--- config.mk ---
export PLATFORM = ihp-sg13g2
export DESIGN_NAME = fetch_unit
export DESIGN_NICKNAME = d
export VERILOG_FILES = /design/src/rtl/fetch_unit.sv
export SDC_FILE = /design/constraint.sdc
export NUM_CORES = 1
export LEC_CHECK = 0
export BUFFER_PORTS_ARGS = -buffer_cell sg13g2_buf_1
export CORE_MARGIN = 22
export CORE_UTILIZATION = 40
export DETAILED_ROUTE_END_ITERATION = 12
export PLACE_DENSITY = 0.69
export SYNTH_ARGS = -nofsm -noshare
export SYNTH_HDL_FRONTEND = slang
export SYNTH_SLANG_ARGS = --single-unit
export TNS_END_PERCENT = 1
--- constraint.sdc ---
create_clock -name clk -period 4.2 [get_ports clk]
set_input_delay 0.42 -clock clk [delete_from_list [all_inputs] [get_ports clk]]
set_output_delay 0.42 -clock clk [all_outputs]
set_load 0.1 [all_outputs]
--- src/rtl/fetch_unit.sv ---
// -----------------------------------------------------------------------------
// fetch_unit
//   Instruction-fetch stage. It holds the PC, a direct-mapped one-word-per-line
//   instruction cache with a miss-fill FSM, and the IF/ID pipeline register.
//   It sits directly upstream of stall_control: it reports
//   instruction_not_ready and obeys the stall/bubble decisions sent back.
//
// Ports
//   clk                    clock; all state changes on the rising edge
//   reset_n                asynchronous active-low reset
//   stall_in               hold PC and IF/ID
//   bubble_in              force IF/ID to a bubble on the next edge
//   redirect_valid         PC redirect (branch, iret or exception)
//   redirect_pc            redirect target; bits [1:0] are ignored
//   imem_ack               single-cycle fill-data strobe
//   imem_rdata             fill data, sampled while imem_ack=1
//   imem_req               fill request level, held until ack
//   imem_addr              word-aligned fill address
//   instruction_not_ready  no instruction available for the current PC
//   if_id_valid            IF/ID holds a real instruction
//   if_id_pc               PC of the IF/ID instruction
//   if_id_instr            IF/ID instruction, 0 (NOP) for a bubble
// -----------------------------------------------------------------------------
module fetch_unit #(
  parameter int                    PC_WIDTH    = 32,
  parameter int                    INSTR_WIDTH = 32,
  parameter int                    LINES       = 16,
  parameter logic [PC_WIDTH-1:0]   BOOT_PC     = PC_WIDTH'(32'h0000_1000)
) (
  input  logic                   clk,
  input  logic                   reset_n,
  input  logic                   stall_in,
  input  logic                   bubble_in,
  input  logic                   redirect_valid,
  input  logic [PC_WIDTH-1:0]    redirect_pc,
  input  logic                   imem_ack,
  input  logic [INSTR_WIDTH-1:0] imem_rdata,
  output logic                   imem_req,
  output logic [PC_WIDTH-1:0]    imem_addr,
  output logic                   instruction_not_ready,
  output logic                   if_id_valid,
  output logic [PC_WIDTH-1:0]    if_id_pc,
  output logic [INSTR_WIDTH-1:0] if_id_instr
);

  localparam int IDX_W = $clog2(LINES);
  localparam int TAG_W = PC_WIDTH - IDX_W - 2;

  typedef enum logic {S_IDLE, S_FILL} state_t;

  state_t                   r_state;
  state_t                   w_state_next;
  logic [PC_WIDTH-1:0]      r_pc;
  logic [PC_WIDTH-1:0]      r_miss_addr;
  logic [LINES-1:0]         r_valid;
  logic [TAG_W-1:0]         r_tag_ram  [LINES];
  logic [INSTR_WIDTH-1:0]   r_data_ram [LINES];
  logic                     r_if_id_valid;
  logic [PC_WIDTH-1:0]      r_if_id_pc;
  logic [INSTR_WIDTH-1:0]   r_if_id_instr;

  logic [IDX_W-1:0]         w_index;
  logic [TAG_W-1:0]         w_tag;
  logic [IDX_W-1:0]         w_fill_index;
  logic [TAG_W-1:0]         w_fill_tag;
  logic                     w_hit;
  logic                     w_not_ready;
  logic                     w_fill_done;
  logic [PC_WIDTH-1:0]      w_redirect_aligned;

  // Combinational cache lookup of the current PC.
  assign w_index      = r_pc[IDX_W+1:2];
  assign w_tag        = r_pc[PC_WIDTH-1:IDX_W+2];
  assign w_fill_index = r_miss_addr[IDX_W+1:2];
  assign w_fill_tag   = r_miss_addr[PC_WIDTH-1:IDX_W+2];
  assign w_hit        = r_valid[w_index] && (r_tag_ram[w_index] == w_tag);

  assign w_not_ready  = (r_state == S_FILL) || !w_hit;
  assign w_fill_done  = (r_state == S_FILL) && imem_ack;

  // Instructions are word aligned, so the low two target bits are dropped.
  assign w_redirect_aligned = redirect_pc & ~PC_WIDTH'(3);

  // Miss-fill FSM, next-state half. A redirect seen in IDLE suppresses the
  // fill because the missing PC is about to be replaced anyway; once in FILL
  // the fill always runs to completion since its data is valid for miss_addr.
  always_comb begin
    w_state_next = r_state;
    case (r_state)
      S_IDLE: if (!w_hit && !redirect_valid) w_state_next = S_FILL;
      S_FILL: if (imem_ack)                  w_state_next = S_IDLE;
      default:                               w_state_next = S_IDLE;
    endcase
  end

  // NOTE: all clocked state uses non-blocking assignments so every register
  // samples the pre-edge values of the others, regardless of process order.
  always_ff @(posedge clk or negedge reset_n) begin
    if (!reset_n) begin
      r_state     <= S_IDLE;
      r_pc        <= BOOT_PC;
      r_miss_addr <= '0;
      r_valid     <= '0;
    end else begin
      r_state <= w_state_next;

      if (r_state == S_IDLE && w_state_next == S_FILL) r_miss_addr <= r_pc;

      if (w_fill_done) r_valid[w_fill_index] <= 1'b1;

      if (redirect_valid)   r_pc <= w_redirect_aligned;
      else if (stall_in)    r_pc <= r_pc;
      else if (w_not_ready) r_pc <= r_pc;
      else                  r_pc <= r_pc + PC_WIDTH'(4);
    end
  end

  // NOTE: tag and data arrays carry no reset; the reset-cleared valid bits
  // already make every line a miss, and leaving them unreset lets them map
  // onto plain RAM.
  always_ff @(posedge clk) begin
    if (w_fill_done) begin
      r_tag_ram[w_fill_index]  <= w_fill_tag;
      r_data_ram[w_fill_index] <= imem_rdata;
    end
  end

  // IF/ID pipeline register.
  always_ff @(posedge clk or negedge reset_n) begin
    if (!reset_n) begin
      r_if_id_valid <= 1'b0;
      r_if_id_pc    <= '0;
      r_if_id_instr <= '0;
    end else if (redirect_valid || bubble_in) begin
      r_if_id_valid <= 1'b0;
      r_if_id_pc    <= '0;
      r_if_id_instr <= '0;
    end else if (stall_in) begin
      r_if_id_valid <= r_if_id_valid;
      r_if_id_pc    <= r_if_id_pc;
      r_if_id_instr <= r_if_id_instr;
    end else if (w_not_ready) begin
      r_if_id_valid <= 1'b0;
      r_if_id_pc    <= '0;
      r_if_id_instr <= '0;
    end else begin
      r_if_id_valid <= 1'b1;
      r_if_id_pc    <= r_pc;
      r_if_id_instr <= r_data_ram[w_index];
    end
  end

  // imem_addr simply mirrors miss_addr; it is only meaningful while imem_req=1.
  assign imem_req              = (r_state == S_FILL);
  assign imem_addr             = r_miss_addr;
  assign instruction_not_ready = w_not_ready;
  assign if_id_valid           = r_if_id_valid;
  assign if_id_pc              = r_if_id_pc;
  assign if_id_instr           = r_if_id_instr;

endmodule

## Yosys cells after proc, flatten, opt, wreduce, memory -nomap -nowiden

Memories as Yosys holds them, arrays and structs flattened.
Index checks and enable logic that the tools add are counted.

| storage, ports and cells | value |
|---|---|
| memory bits (writable) | 928 |
| register bits after elaboration | 146 |
| logic and storage cells | 50 |
| memories | 2 |
| bits of input ports | 70 |

| operators by class | value |
|---|---|
| eq/ne operators | 4 |
| reductions and logical operators | 10 |
| order comparisons | 3 |
| mux-type cells | 21 |
| bitwise operators | 2 |
| $add $sub $neg | 1 |

Memories:

| name | words | width | rd ports | clocked after Yosys merged registers in | write ports | line | RTL |
|---|---|---|---|---|---|---|---|
| r_data_ram | 16 | 32 | 1 | 0 | 1 | 57 | `logic [INSTR_WIDTH-1:0] r_data_ram [LINES];` |
| r_tag_ram | 16 | 26 | 1 | 0 | 1 | 56 | `logic [TAG_W-1:0] r_tag_ram [LINES];` |

Operators with widths:

| cell | number |
|---|---|
| $mux 32 | 9 |
| $add 32x3->32 const B | 1 |
| $eq 26x26->1 | 1 |
| $or 16x16->16 | 1 |
| $lt 4x5->1 const B | 2 |
| $mux 1 | 9 |
| $logic_and 1x1->1 | 5 |
| $bmux 1 s4 | 1 |
| $demux 1 s4 | 1 |
| $ge 4x1->1 const B | 1 |
| $ne 2x1->1 const B | 2 |
| $logic_not 1->1 | 2 |
| $logic_or 1x1->1 | 2 |
| $ne 2x2->1 const B | 1 |
| $pmux 1 s2 | 1 |
| $reduce_and 2->1 | 1 |
| $not 1->1 | 1 |

## Logic depth before layout (Yosys ltp)

Gate-level depths: netlist of the first run.

| logic depth | value |
|---|---|
| depth after elaboration | 8 |
| depth in mapped cells | 17 |

## Least setup slack after synthesis of the first run

Ideal clock, no wire load.

| timing | value |
|---|---|
| path kind | reg2out |
| start point | reg r_pc[3] |
| end point | out instruction_not_ready |
| data required time | 3.780 ns |
| stages on the path, launching flop included | 14 |
| buffers on the path | 6 |
| arrival time | 2.056 ns |
| path slack | 1.724 ns |
| cell sequence | dfrbpq_1 buf_16 buf_8 inv_2 buf_4 mux4_1 xor2_1 or3_1 a221oi_1 nand4_1 buf_2 buf_8 buf_4 or4_1 |

| between the ends | value |
|---|---|
| word-level cells in the longest chain between the ends | 5 |

RTL lines:

| item | line | RTL |
|---|---|---|
| start: declaration | 53 | `logic [PC_WIDTH-1:0] r_pc;` |
| start signal: assignment | 111 | `if (redirect_valid) r_pc <= w_redirect_aligned;` |
| start signal: assignment | 112 | `else if (stall_in) r_pc <= r_pc;` |
| start signal: assignment | 113 | `else if (w_not_ready) r_pc <= r_pc;` |
| $mem_v2 16x26 / $bmux 1 s4 (equally long branches) | -- |  |
| $eq 26x26->1 / $mux 1 (equally long branches) | 76 | `assign w_hit = r_valid[w_index] && (r_tag_ram[w_index] == w_tag);` |
| $logic_and 1x1->1 * | 76 |  |
| $logic_not 1->1 * | 78 | `assign w_not_ready = (r_state == S_FILL) \|\| !w_hit;` |
| $logic_or 1x1->1 * | 78 |  |
| end: declaration | 40 | `output logic instruction_not_ready,` |

Mark *: on every way between the ends. The rest lies on a longest branch, timed or not. The select of a mux whose other input is x is not followed.

## Worst setup path in the final report of the first run

| timing | value |
|---|---|
| start point | reg r_pc[2] |
| end point | out instruction_not_ready |

The elaborated chain is that of the path after synthesis.

==> impl_results.md, run 1 <==
- Placed cell area: 0.0984 sq mm
- CTS max path bufs: 4
- Worst setup margin: 0.382 ns
- Total number of vias: 29.2k
- Clk pwr share: 27.4%
- Yosys warnings: 1
- Metal2 usage: 18.7%
- Tap cells: 0
- Worst EP arrival: 3.40 ns
- Global routing's busiest layer: Metal2
- Die extent in x: 520 um
- Die height: 520 um
- Final ANT Viol Nets: 0
- Vias in the first global route: 32.2k
- Clock transition at path regs: 0.03 ns
- Share of layout cells above drive strength 1: 5.36%
- Metal4 Resource Use GR: 0.0764%
- Post-route DRC: 0
- Least-Margin Pin Slew: 1.07 ns
- Synth Area per Inst: 26.9 sq um
- Sequential-to-total area share from yosys stat: 57.8%
- Final cell area excluding filler cells: 0.107 sq mm
- TritonCTS clock tree: built
- Hold Crit Depth: 3
- Global-route wire length before repair: 260 mm
- Period utilization: 90.9%
- Setup repair after global routing missed its margin: false
- Worst-Skew Late Latency: 0.41 ns
- Total setup buffers inserted after CTS: 0
- Non-filler cells in the finished layout: 4718
- Placer Congestion: 0.523
- Comb pwr share: 15.3%
- Remaining Overflow, GRT: 0
- Min-Delay Path Class: input pin to flip-flop
- Crit path time final: 3.82 ns
- Crit path largest cell delay: 0.39 ns
- CP max stage cell: buf_1
- Crit Path Max Fanout: 8
- Die ar.: 0.270 sq mm
- CORE AREA: 0.225 sq mm
- Detailed Place HPWL: 132 mm
- P_sw: 6.77 mW
- Cell chosen for the clock root: buf_16
- # fillers: 11.9k
- Worst Skew: 0.0178 ns
- Kind of critical path: flip-flop to output pin
- Maximum VDD drop: 5.02 mV
- HP Start: redirect_pc[29]
- Fmax achieved: 0.262 GHz
- Most frequent cells in the layout: dfrbpq_1 (1068), mux2_1 (1065), tiehi (928)
- Status: finished with violations
- Synth Instances: 3357
- CP required: 3.78 ns
- Boundary Pins: 169
- Total CTS buffers: 183
- Fin nets: 4783
- Row Count: 125
- # resized after CTS: 0
- Pins Over Slew Limit: 0
- Switching Share: 19.0%
- Starting DRT DRC Count: 1191
- Critical Path Start Type: flip-flop
- Vias per std cell: 6.19
- Crit. End Element: output pin
- Initial antenna violation count: 0
- Final hold violations: 0
- # H-tree levels: 5
- Diode count: 0
- Pwr/cell area: 333 mW/mm^2
- Leakage: 8120 nW
- Area growth syn-to-layout: 18.2%
- Worst-path cell chain: buf_4 > buf_1 > buf_1 > mux2_1 > mux4_1 > xor2_1 > a21oi_1 > a22oi_1 > nor4_2 > nand4_1 > buf_1 > or4_1 > buf_8
- Cell count after placement: 4528
- Max-cap viol count: 0
- Internal power: 28.9 mW
- Gr usage total: 8.34%
- Synth cell types: 39
- Most used cell, CP: buf_1
- Initial Util: 40.3%
- Worst r2r path cells: 15
- Routed wire length: 178 mm
- Relative slew margins: 57.2%
- First-pass DRT Iterations: 6
- Hold Buf Count CTS: 0
- Setup TNS: 0 ns
- IO Port Bufs: 162
- Reg power frac: 57.3%
- Mapped cell area: 0.0905 sq mm
- Commonest non-fill, non-tap cell in the layout: dfrbpq_1
- Clock sinks: 1068
- Grt Metal3 use: 14.8%
- Pins over their fanout limit: 1
- CP startpoint: r_pc[2]
- Worst r2r dst: imem_addr[31]
- Number of synthesized register bits: 1068
- Placement Setup Slack: 0.622 ns
- Most common flop cell mapped by yosys: dfrbpq_1
- Worst r2r src: r_pc[2]
- WL per Instance: 37.7 um
- Pin count of the biggest net entering global routing: 17
- Failing checks: fanout limit
- Hold Path End: r_pc[29]
- Final setup viols: 0
- R2R Setup Slk: 0.54 ns
[cells by family (layout without fill, tap and decap cells)]
| kind of cell | Yosys count | in the layout | share of synthesized area (%) |
|---|---|---|---|
| AO/OA/AOI/OAI | 170 | 170 | 2.12 |
| XOR/XNOR | 43 | 43 | 0.690 |
| buffers and inverters | 417 | 848 | 4.18 |
| flip-flops | 1068 | 1068 | 57.8 |
| multiplexers | 1309 | 1309 | 31.6 |
| other | 2 | 932 | 0.0160 |
| AND/OR/NAND/NOR | 348 | 348 | 3.51 |
[sequential cells by signal, summed over array words and instances, names as in the netlist]
signal / count
if_id_instr: 32
if_id_pc: 30
if_id_valid: 1
imem_addr: 30
imem_req: 1
r_data_ram: 512
r_pc: 30
r_tag_ram: 416
r_valid: 16
[through the flow]
step	utilization, %	power, mW	hold slack [ns]
after detailed placement	43.8	26.0	0.299
after floorplan	-	24.4	0.285
after CTS	47.6	35.7	0.0845
after global routing	47.6	36.8	0.0827
after global placement	43.8	25.8	0.296
final	47.6	35.7	0.176
[Yosys cell counts, types with 5 or more instances]
master	count	share of area [%]
xnor2_1	39	0.63
buf_4	20	0.32
or3_1	6	0.084
or4_1	5	0.080
nor2_1	71	0.57
a21o_1	70	0.98
mux2_1	1065	21
a21oi_1	17	0.17
mux4_1	244	10
buf_2	17	0.17
inv_1	28	0.17
dfrbpq_1	1068	58
a22oi_1	15	0.18
o21ai_1	51	0.51
and4_1	7	0.11
nand4_1	17	0.20
nand2_1	46	0.37
or2_1	22	0.22
a221oi_1	17	0.27
nor2b_1	5	0.050
buf_8	29	0.76
buf_1	317	2.5
and2_1	71	0.71
nand2b_1	19	0.19
nor4_1	13	0.16
nand3_1	21	0.21
nor3_1	28	0.28
[per-layer routing]
layer / vias up / routed length, um
Metal1: 15100 / -
Metal2: 13700 / 88300
Metal4: 20 / 2680
Metal3: 417 / 86600
Metal5: - / 326
[final cells by class]
cell class,instances,area (sq um),share of cell area (%)
clock buffer,189,8570,8.02
clock inverter,1,10.9,0.0102
inverter,30,167,0.156
multi-input combinational,1870,34300,32.1
sequential,1068,52300,48.9
tie,932,6760,6.33
timing repair buffer,628,4760,4.46
[critical path: cells and delay by family, from the launching register on]
| family | cells | cell delay (ns) |
|---|---|---|
| xor+xnor | 1 | 0.12 |
| buf+inv | 5 | 1.17 |
| flops | 1 | 0.27 |
| simple gates | 3 | 0.76 |
| compound gates | 2 | 0.21 |
| mux | 2 | 0.46 |
[power by group through the flow]
| stage | sequential (mW) | combinational, mW | clock, mW |
|---|---|---|---|
| final | 20.4 | 5.47 | 9.76 |
| after global routing | 20.7 | 5.90 | 10.2 |
| after CTS | 20.4 | 5.49 | 9.79 |
| after detailed placement | 20.5 | 5.42 | 0 |
| after global placement | 20.4 | 5.35 | 0 |
| after floorplan | 20.2 | 4.26 | 0 |
[how the worst max path moves through the flow]
stage                                        to  slack, ns  cells past startpoint
after floorplan           instruction_not_ready       1.72                     13
after global placement           if_id_instr[1]       0.63                     14
after detailed placement           imem_addr[4]       0.62                     15
after CTS                 instruction_not_ready       0.35                     13
after global routing      instruction_not_ready       0.14                     13
final                     instruction_not_ready       0.38                     13
Note: power is estimated with default switching activity, not from simulation.
==> run 2: changes to the inputs <==
--- a/config.mk
+++ b/config.mk
@@ -9,7 +9,9 @@
 export CORE_MARGIN = 22
 export CORE_UTILIZATION = 40
 export DETAILED_ROUTE_END_ITERATION = 12
-export PLACE_DENSITY = 0.69
+export PLACE_DENSITY = 0.72
+export REMOVE_ABC_BUFFERS = 1
+export SLEW_MARGIN = 40
 export SYNTH_ARGS = -nofsm -noshare
 export SYNTH_HDL_FRONTEND = slang
 export SYNTH_SLANG_ARGS = --single-unit
==> constraint.sdc (replaced) <==
create_clock -name clk -period 3.2 [get_ports clk]
set_input_delay 0.32 -clock clk [delete_from_list [all_inputs] [get_ports clk]]
set_output_delay 0.32 -clock clk [all_outputs]
set_load 0.1 [all_outputs]
==> impl_results.md, run 2 (synthesis results as in run 1) <==
- Status: finished with violations
- Failing checks: fanout limit
- Crit. End Element: flip-flop
- Commonest non-fill, non-tap cell in the layout: dfrbpq_1
- # H-tree levels: 5 (unchanged)
- Final setup viols: 0 (unchanged)
- Crit path largest cell delay: 0.28 ns (-0.11 ns)
- Worst r2r path cells: 23 (+8)
- Row Count: 125 (unchanged)
- Reg power frac: 57.3% (about the same)
- Diode count: 0 (unchanged)
- IO Port Bufs: 162 (unchanged)
- Worst Skew: 0.0165 ns (-0.00127 ns)
- Remaining Overflow, GRT: 0 (unchanged)
- Worst-path cell chain: buf_16 > buf_4 > buf_8 > mux2_1 > mux4_1 > mux2_1 > nor2_1 > or3_1 > a221oi_1 > nand4_1 > buf_1 > buf_1 > buf_1 > buf_1 > buf_1 > buf_1 > nor3_2 > nor2b_2 > buf_8 > buf_8 > buf_8 > buf_8 > a21o_1
- Max-cap viol count: 0 (unchanged)
- Comb pwr share: 15.4% (about the same)
- Leakage: 8090 nW (-0.41%)
- R2R Setup Slk: 0.09 ns (-0.45 ns)
- Fin nets: 4837 (+1.1%)
- Min-Delay Path Class: input pin to flip-flop
- Pin count of the biggest net entering global routing: 17 (unchanged)
- Delay-heaviest family, CP: buffers and inverters
- Reg with most FFs: r_data_ram
- WL per Instance: 37.3 um (-1.1%)
- Critical Path Start Type: flip-flop
- Final hold violations: 0 (unchanged)
- Starting DRT DRC Count: 1368 (+15%)
- WL Metal2: 89.9 mm (+1.9%)
- CP max stage cell: mux4_1
- First-pass DRT Iterations: 5 (-1)
- Routed wire length: 178 mm (about the same)
- Die extent in x: 520 um (unchanged)
- Die height: 520 um (unchanged)
- Hold Crit Depth: 3 (unchanged)
- Fmax achieved: 0.321 GHz
- Least-Margin Pin Slew: 1.10 ns (+0.0258 ns)
- Hold Buf Count CTS: 0 (unchanged)
- Worst EP arrival: 3.41 ns (about the same)
- HP Start: redirect_pc[23]
- CP required: 3.49 ns (-0.29 ns)
- Global-route wire length before repair: 261 mm (+0.17%)
- Detailed Place HPWL: 134 mm (+1.8%)
- Switching Share: 18.9% (-0.045 points)
- Final core occ: 48.1% (+0.49 points)
- Max reg flops: 512 (unchanged)
- Pins over their fanout limit: 1 (unchanged)
- Worst r2r dst: if_id_instr[12]
- Placer Congestion: 0.515 (-1.5%)
- Initial antenna violation count: 1 (+1)
- Total CTS buffers: 183 (unchanged)
- Total number of vias: 29.2k (-0.072%)
- Vias per std cell: 6.11 (-1.2%)
- Share of layout cells above drive strength 1: 7.02% (+1.7 points)
- Vias in the first global route: 32.1k (-0.13%)
- Maximum VDD drop: 13.1 mV (+160%)
- CTS max path bufs: 4 (unchanged)
- Relative slew margins: 56.1% (-1.0 points)
- Internal power: 38.0 mW (+31%)
- Hold Path End: r_pc[23]
- Area growth syn-to-layout: 19.5%
- Placed cell area: 0.0990 sq mm (+0.65%)
- Final cell area excluding filler cells: 0.108 sq mm (+1.0%)
- P_sw: 8.87 mW (+31%)
- Initial Util: 40.3% (unchanged)
- Gr usage total: 8.34% (about the same)
- WL Metal3: 85.3 mm (-1.5%)
- Die ar.: 0.270 sq mm (unchanged)
- Most used cell, CP: buf_1
- Final ANT Viol Nets: 0 (unchanged)
- TritonCTS clock tree: built
- Clock sinks: 1068 (unchanged)
- Clock transition at path regs: 0.03 ns (about the same)
- Cell chosen for the clock root: buf_16
- Period utilization: 97.3%
- Crit path buf inv count: 13 (+8)
- CORE AREA: 0.225 sq mm (unchanged)
- Pins Over Slew Limit: 0 (unchanged)
- Crit path time final: 3.11 ns
- Worst-Skew Late Latency: 0.41 ns (about the same)
- Tap cells: 0 (unchanged)
- Worst r2r src: r_pc[3]
- Pwr/cell area: 434 mW/mm^2 (+30%)
- Kind of critical path: flip-flop to flip-flop
- Boundary Pins: 169 (unchanged)
- Crit Path Max Fanout: 8 (unchanged)
- Metal4 WL: 2.39 mm (-11%)
- Post-route DRC: 0 (unchanged)
- Clk pwr share: 27.3% (about the same)
- Most frequent cells in the layout: dfrbpq_1 (1065), mux2_1 (1062), tiehi (928)
run 2: power groups by stage:
stage / sequential [mW] / clock, mW / combinational [mW]
after floorplan: 26.8 / 0 / 6.24
after detailed placement: 27.0 / 0 / 7.13
after global placement: 26.8 / 0 / 7.00
after CTS: 26.9 / 12.8 / 7.21
final: 26.8 / 12.8 / 7.23
after global routing: 27.2 / 13.3 / 7.79
run 2: worst reg2reg max path, stage delays in order, from the launching register on:
cell      delay, ns
dfrbpq_2       0.26
buf_16         0.12
buf_4          0.12
buf_8          0.10
mux2_1         0.16
mux4_1         0.28
mux2_1         0.19
nor2_1         0.06
or3_1          0.15
a221oi_1       0.13
nand4_1        0.22
buf_1          0.11
buf_1          0.07
buf_1          0.07
buf_1          0.06
buf_1          0.06
buf_1          0.08
nor3_2         0.10
nor2b_2        0.16
buf_8          0.13
buf_8          0.10
buf_8          0.09
buf_8          0.07
a21o_1         0.09
run 2: worst max path at each step:
stage / to / slack, ns / startpoint / cells past startpoint
3_5_place_dp: if_id_pc[28] / 0.04 / r_pc[2] / 14
6_report: if_id_instr[12] / 0.09 / r_pc[3] / 23
2_1_floorplan: if_id_pc[2] / -7.21 / r_pc[2] / 9
4_1_cts: instruction_not_ready / 0.01 / r_pc[3] / 13
5_1_grt: if_id_instr[10] / -0.10 / r_pc[3] / 22
3_3_place_gp: r_pc[24] / 0.06 / r_pc[2] / 15
run 2: per-layer routing:
layer / share of wire (%) / global-route usage, %
Metal3: 48 / 14.7
Metal4: 1.3 / 0.0260
Metal2: 51 / 18.9
Metal5: 0.21 / 0.0497
run 2: area by class of cell:
type                            count  area (sq um)
Fill cell                       11900        116000
Sequential cell                  1068         52300
Multi-Input combinational cell   1870         34400
Clock buffer                      189          8570
Tie cell                          932          6760
Timing Repair Buffer              682          5830
Inverter                           30           174
Clock inverter                      1          10.9
run 2: stage by stage:
step           power (mW)  hold slack, ns  setup slack, ns  instances  setup TNS (ns)
4_1_cts              46.9          0.0177          0.00983       4761               0
3_5_place_dp         34.1           0.298           0.0443       4565               0
5_1_grt              48.3          0.0244           -0.100       4772           -2.14
2_1_floorplan        33.0           0.285            -7.21       3900        -1089.01
3_3_place_gp         33.8           0.296           0.0625       4565               0
6_report             46.8          0.0836           0.0858       4772               0
run 2: what timing repair did:
action,in CTS,in global routing
setup buffers,6,11
endpoints found under the setup margin,1,62
resized for setup,12,51
pin swaps,1,9
==> run 3: changes to the inputs <==
==> constraint.sdc (replaced) <==
create_clock -name clk -period 3.2 [get_ports clk]
set_input_delay 0.48 -clock clk [delete_from_list [all_inputs] [get_ports clk]]
set_output_delay 0.48 -clock clk [all_outputs]
set_load 0.1 [all_outputs]
==> impl_results.md, run 3 (synthesis results as in run 1) <==
- CP startpoint: r_pc[2]
- Pin count of the biggest net entering global routing: 17 (unchanged)
- Post-route DRC: 0 (unchanged)
- Min-Delay Path Class: input pin to flip-flop
- Vias in the first global route: 32.4k (+0.76%)
- Overall power: 46.9 mW (about the same)
- Final setup viols: 0 (unchanged)
- HP Start: redirect_pc[23]
- CP required: 2.72 ns (-0.77 ns)
- Final core occ: 48.2% (about the same)
- WL Metal2: 89.9 mm (about the same)
- Leakage: 8070 nW (-0.25%)
- # H-tree levels: 5 (unchanged)
- Clock sinks: 1068 (unchanged)
- Die extent in x: 520 um (unchanged)
- WL per Instance: 37.3 um (about the same)
- Boundary Pins: 169 (unchanged)
- Tap cells: 0 (unchanged)
- Crit Path Max Fanout: 8 (unchanged)
- Remaining Overflow, GRT: 0 (unchanged)
- CTS max path bufs: 4 (unchanged)
- Starting DRT DRC Count: 1170 (-14%)
- Most frequent cells in the layout: dfrbpq_1 (1065), mux2_1 (1063), tiehi (928)
- Relative slew margins: 72.3% (+16 points)
- Total number of vias: 29.3k (+0.27%)
- Fin nets: 4850 (+0.27%)
- Die height: 520 um (unchanged)
- IO Port Bufs: 162 (unchanged)
- Crit. End Element: output pin
- Clock transition at path regs: 0.03 ns (about the same)
- Fmax achieved: 0.324 GHz (+0.76%)
- Initial Util: 40.3% (unchanged)
- Commonest non-fill, non-tap cell in the layout: dfrbpq_1
- Detailed Place HPWL: 134 mm (about the same)
- Comb pwr share: 15.5% (about the same)
- Cell chosen for the clock root: buf_16
- Routed wire length: 178 mm (+0.25%)
- Internal power: 38.0 mW (about the same)
- Crit path time final: 3.09 ns (-0.0234 ns)
- Placer Congestion: 0.515 (unchanged)
- Final hold violations: 0 (unchanged)
- Hold Buf Count CTS: 0 (unchanged)
- Hold WS: 0.248 ns (+0.165 ns)
- Status: finished with violations
- Vias per std cell: 6.11 (about the same)
- Max-cap viol count: 0 (unchanged)
- Diode count: 0 (unchanged)
- Share of layout cells above drive strength 1: 6.83% (-0.19 points)
- Worst r2r src: r_pc[3]
- Failing checks: fanout limit
- Period utilization: 96.6% (-0.73 points)
- Global-route wire length before repair: 262 mm (+0.40%)
- First-pass DRT Iterations: 4 (-1)
- Total CTS buffers: 183 (unchanged)
- P_sw: 8.89 mW (+0.28%)
- Kind of critical path: flip-flop to output pin
- Pwr/cell area: 434 mW/mm^2 (about the same)
- Row Count: 125 (unchanged)
- Maximum VDD drop: 10.2 mV (-22%)
- Switching Share: 19.0% (+0.037 points)
- Worst EP arrival: 2.61 ns (-0.80 ns)
- Initial antenna violation count: 0 (-1)
- Gr usage total: 8.39% (+0.055 points)
- Reg power frac: 57.2% (about the same)
- WL Metal3: 86.3 mm (+1.1%)
- TritonCTS clock tree: built
- Metal4 WL: 2.07 mm (-13%)
- Reg with most FFs: r_data_ram
- Worst Skew: 0.0170 ns (+0.000549 ns)
- Final ANT Viol Nets: 0 (unchanged)
- Worst-Skew Late Latency: 0.41 ns (about the same)
- Pins over their fanout limit: 1 (unchanged)
- Max reg flops: 512 (unchanged)
- Setup TNS: 0 ns (unchanged)
- Area growth syn-to-layout: 19.6% (about the same)
- Least-Margin Pin Slew: 0.693 ns (-0.406 ns)
- Pins Over Slew Limit: 0 (unchanged)
- Die ar.: 0.270 sq mm (unchanged)
- CORE AREA: 0.225 sq mm (unchanged)
- Clk pwr share: 27.2% (about the same)
- # fillers: 11.9k (+0.58%)
- Critical Path Start Type: flip-flop
-- run 3: cell count changes in the layout (fill, tap and decap cells not counted), moves of 2 or more --
cell	before	now
nor2_2	2	6
nor2_1	71	67
buf_2	65	56
buf_1	561	585
buf_8	32	28
buf_16	191	193
-- run 3: final cells by class --
| cell class | instances | area, sq um | share of cell area, % |
|---|---|---|---|
| Sequential cell | 1068 | 52300 | 48.4 |
| Multi-Input combinational cell | 1870 | 34400 | 31.8 |
| Tie cell | 932 | 6760 | 6.25 |
| Inverter | 30 | 172 | 0.159 |
| Clock inverter | 1 | 10.9 | 0.0101 |
| Clock buffer | 189 | 8570 | 7.93 |
| Timing Repair Buffer | 695 | 5910 | 5.47 |
-- run 3: repair_timing --
item | 4_1_cts | 5_1_grt
gates resized for setup | 36 | 44
endpoints found under the hold margin | 0 | 0
setup buffers | 1 | 13
setup endpoints to repair | 7 | 1
pin swaps | 3 | 12
-- run 3: power by group through the flow --
stage / sequential (mW) / clock (mW) / combinational, mW
2_1_floorplan: 26.8 / 0 / 6.24
3_3_place_gp: 26.8 / 0 / 6.99
3_5_place_dp: 27.0 / 0 / 7.13
4_1_cts: 26.9 / 12.8 / 7.23
5_1_grt: 27.2 / 13.3 / 7.83
6_report: 26.8 / 12.8 / 7.27
-- run 3: final timing paths --
path	slack, ns	cells past startpoint	endpoint
setup / recovery	0.11	12	instruction_not_ready
hold reg to reg	0.31	1	r_valid[10]
setup reg to reg	0.16	19	r_pc[3]
min in group asynchronous	0.37	1	if_id_instr[13]
hold / removal	0.25	3	r_pc[23]
max in group asynchronous	1.78	5	r_valid[8]
-- run 3: routing by layer --
| metal | part of all wire, % | up-vias | global-route usage [%] |
|---|---|---|---|
| Metal5 | 0.11 | - | 0 |
| Metal4 | 1.2 | 10 | 0.0214 |
| Metal3 | 48 | 350 | 14.9 |
| Metal2 | 50 | 13700 | 18.9 |
| Metal1 | - | 15200 | - |
-- run 3: worst max-delay path: stages (launching register included) --
cell and delay (ns):
dfrbpq_2 0.23, buf_8 0.13, buf_2 0.10, buf_4 0.15, mux4_1 0.31, a221oi_1 0.19
a21oi_1 0.15, and2_1 0.13, nor4_2 0.17, nand4_1 0.17, buf_2 0.13, or4_1 0.21
buf_8 0.13
-- run 3: stage by stage --
step           setup WS [ns]  area (sq um)  instances
6_report               0.109        108000       4785
5_1_grt             -0.00467        108000       4785
4_1_cts              0.00108        108000       4772
3_5_place_dp         -0.0161         99000       4581
3_3_place_gp          0.0215         99000       4581
2_1_floorplan          -7.21         93600       3900
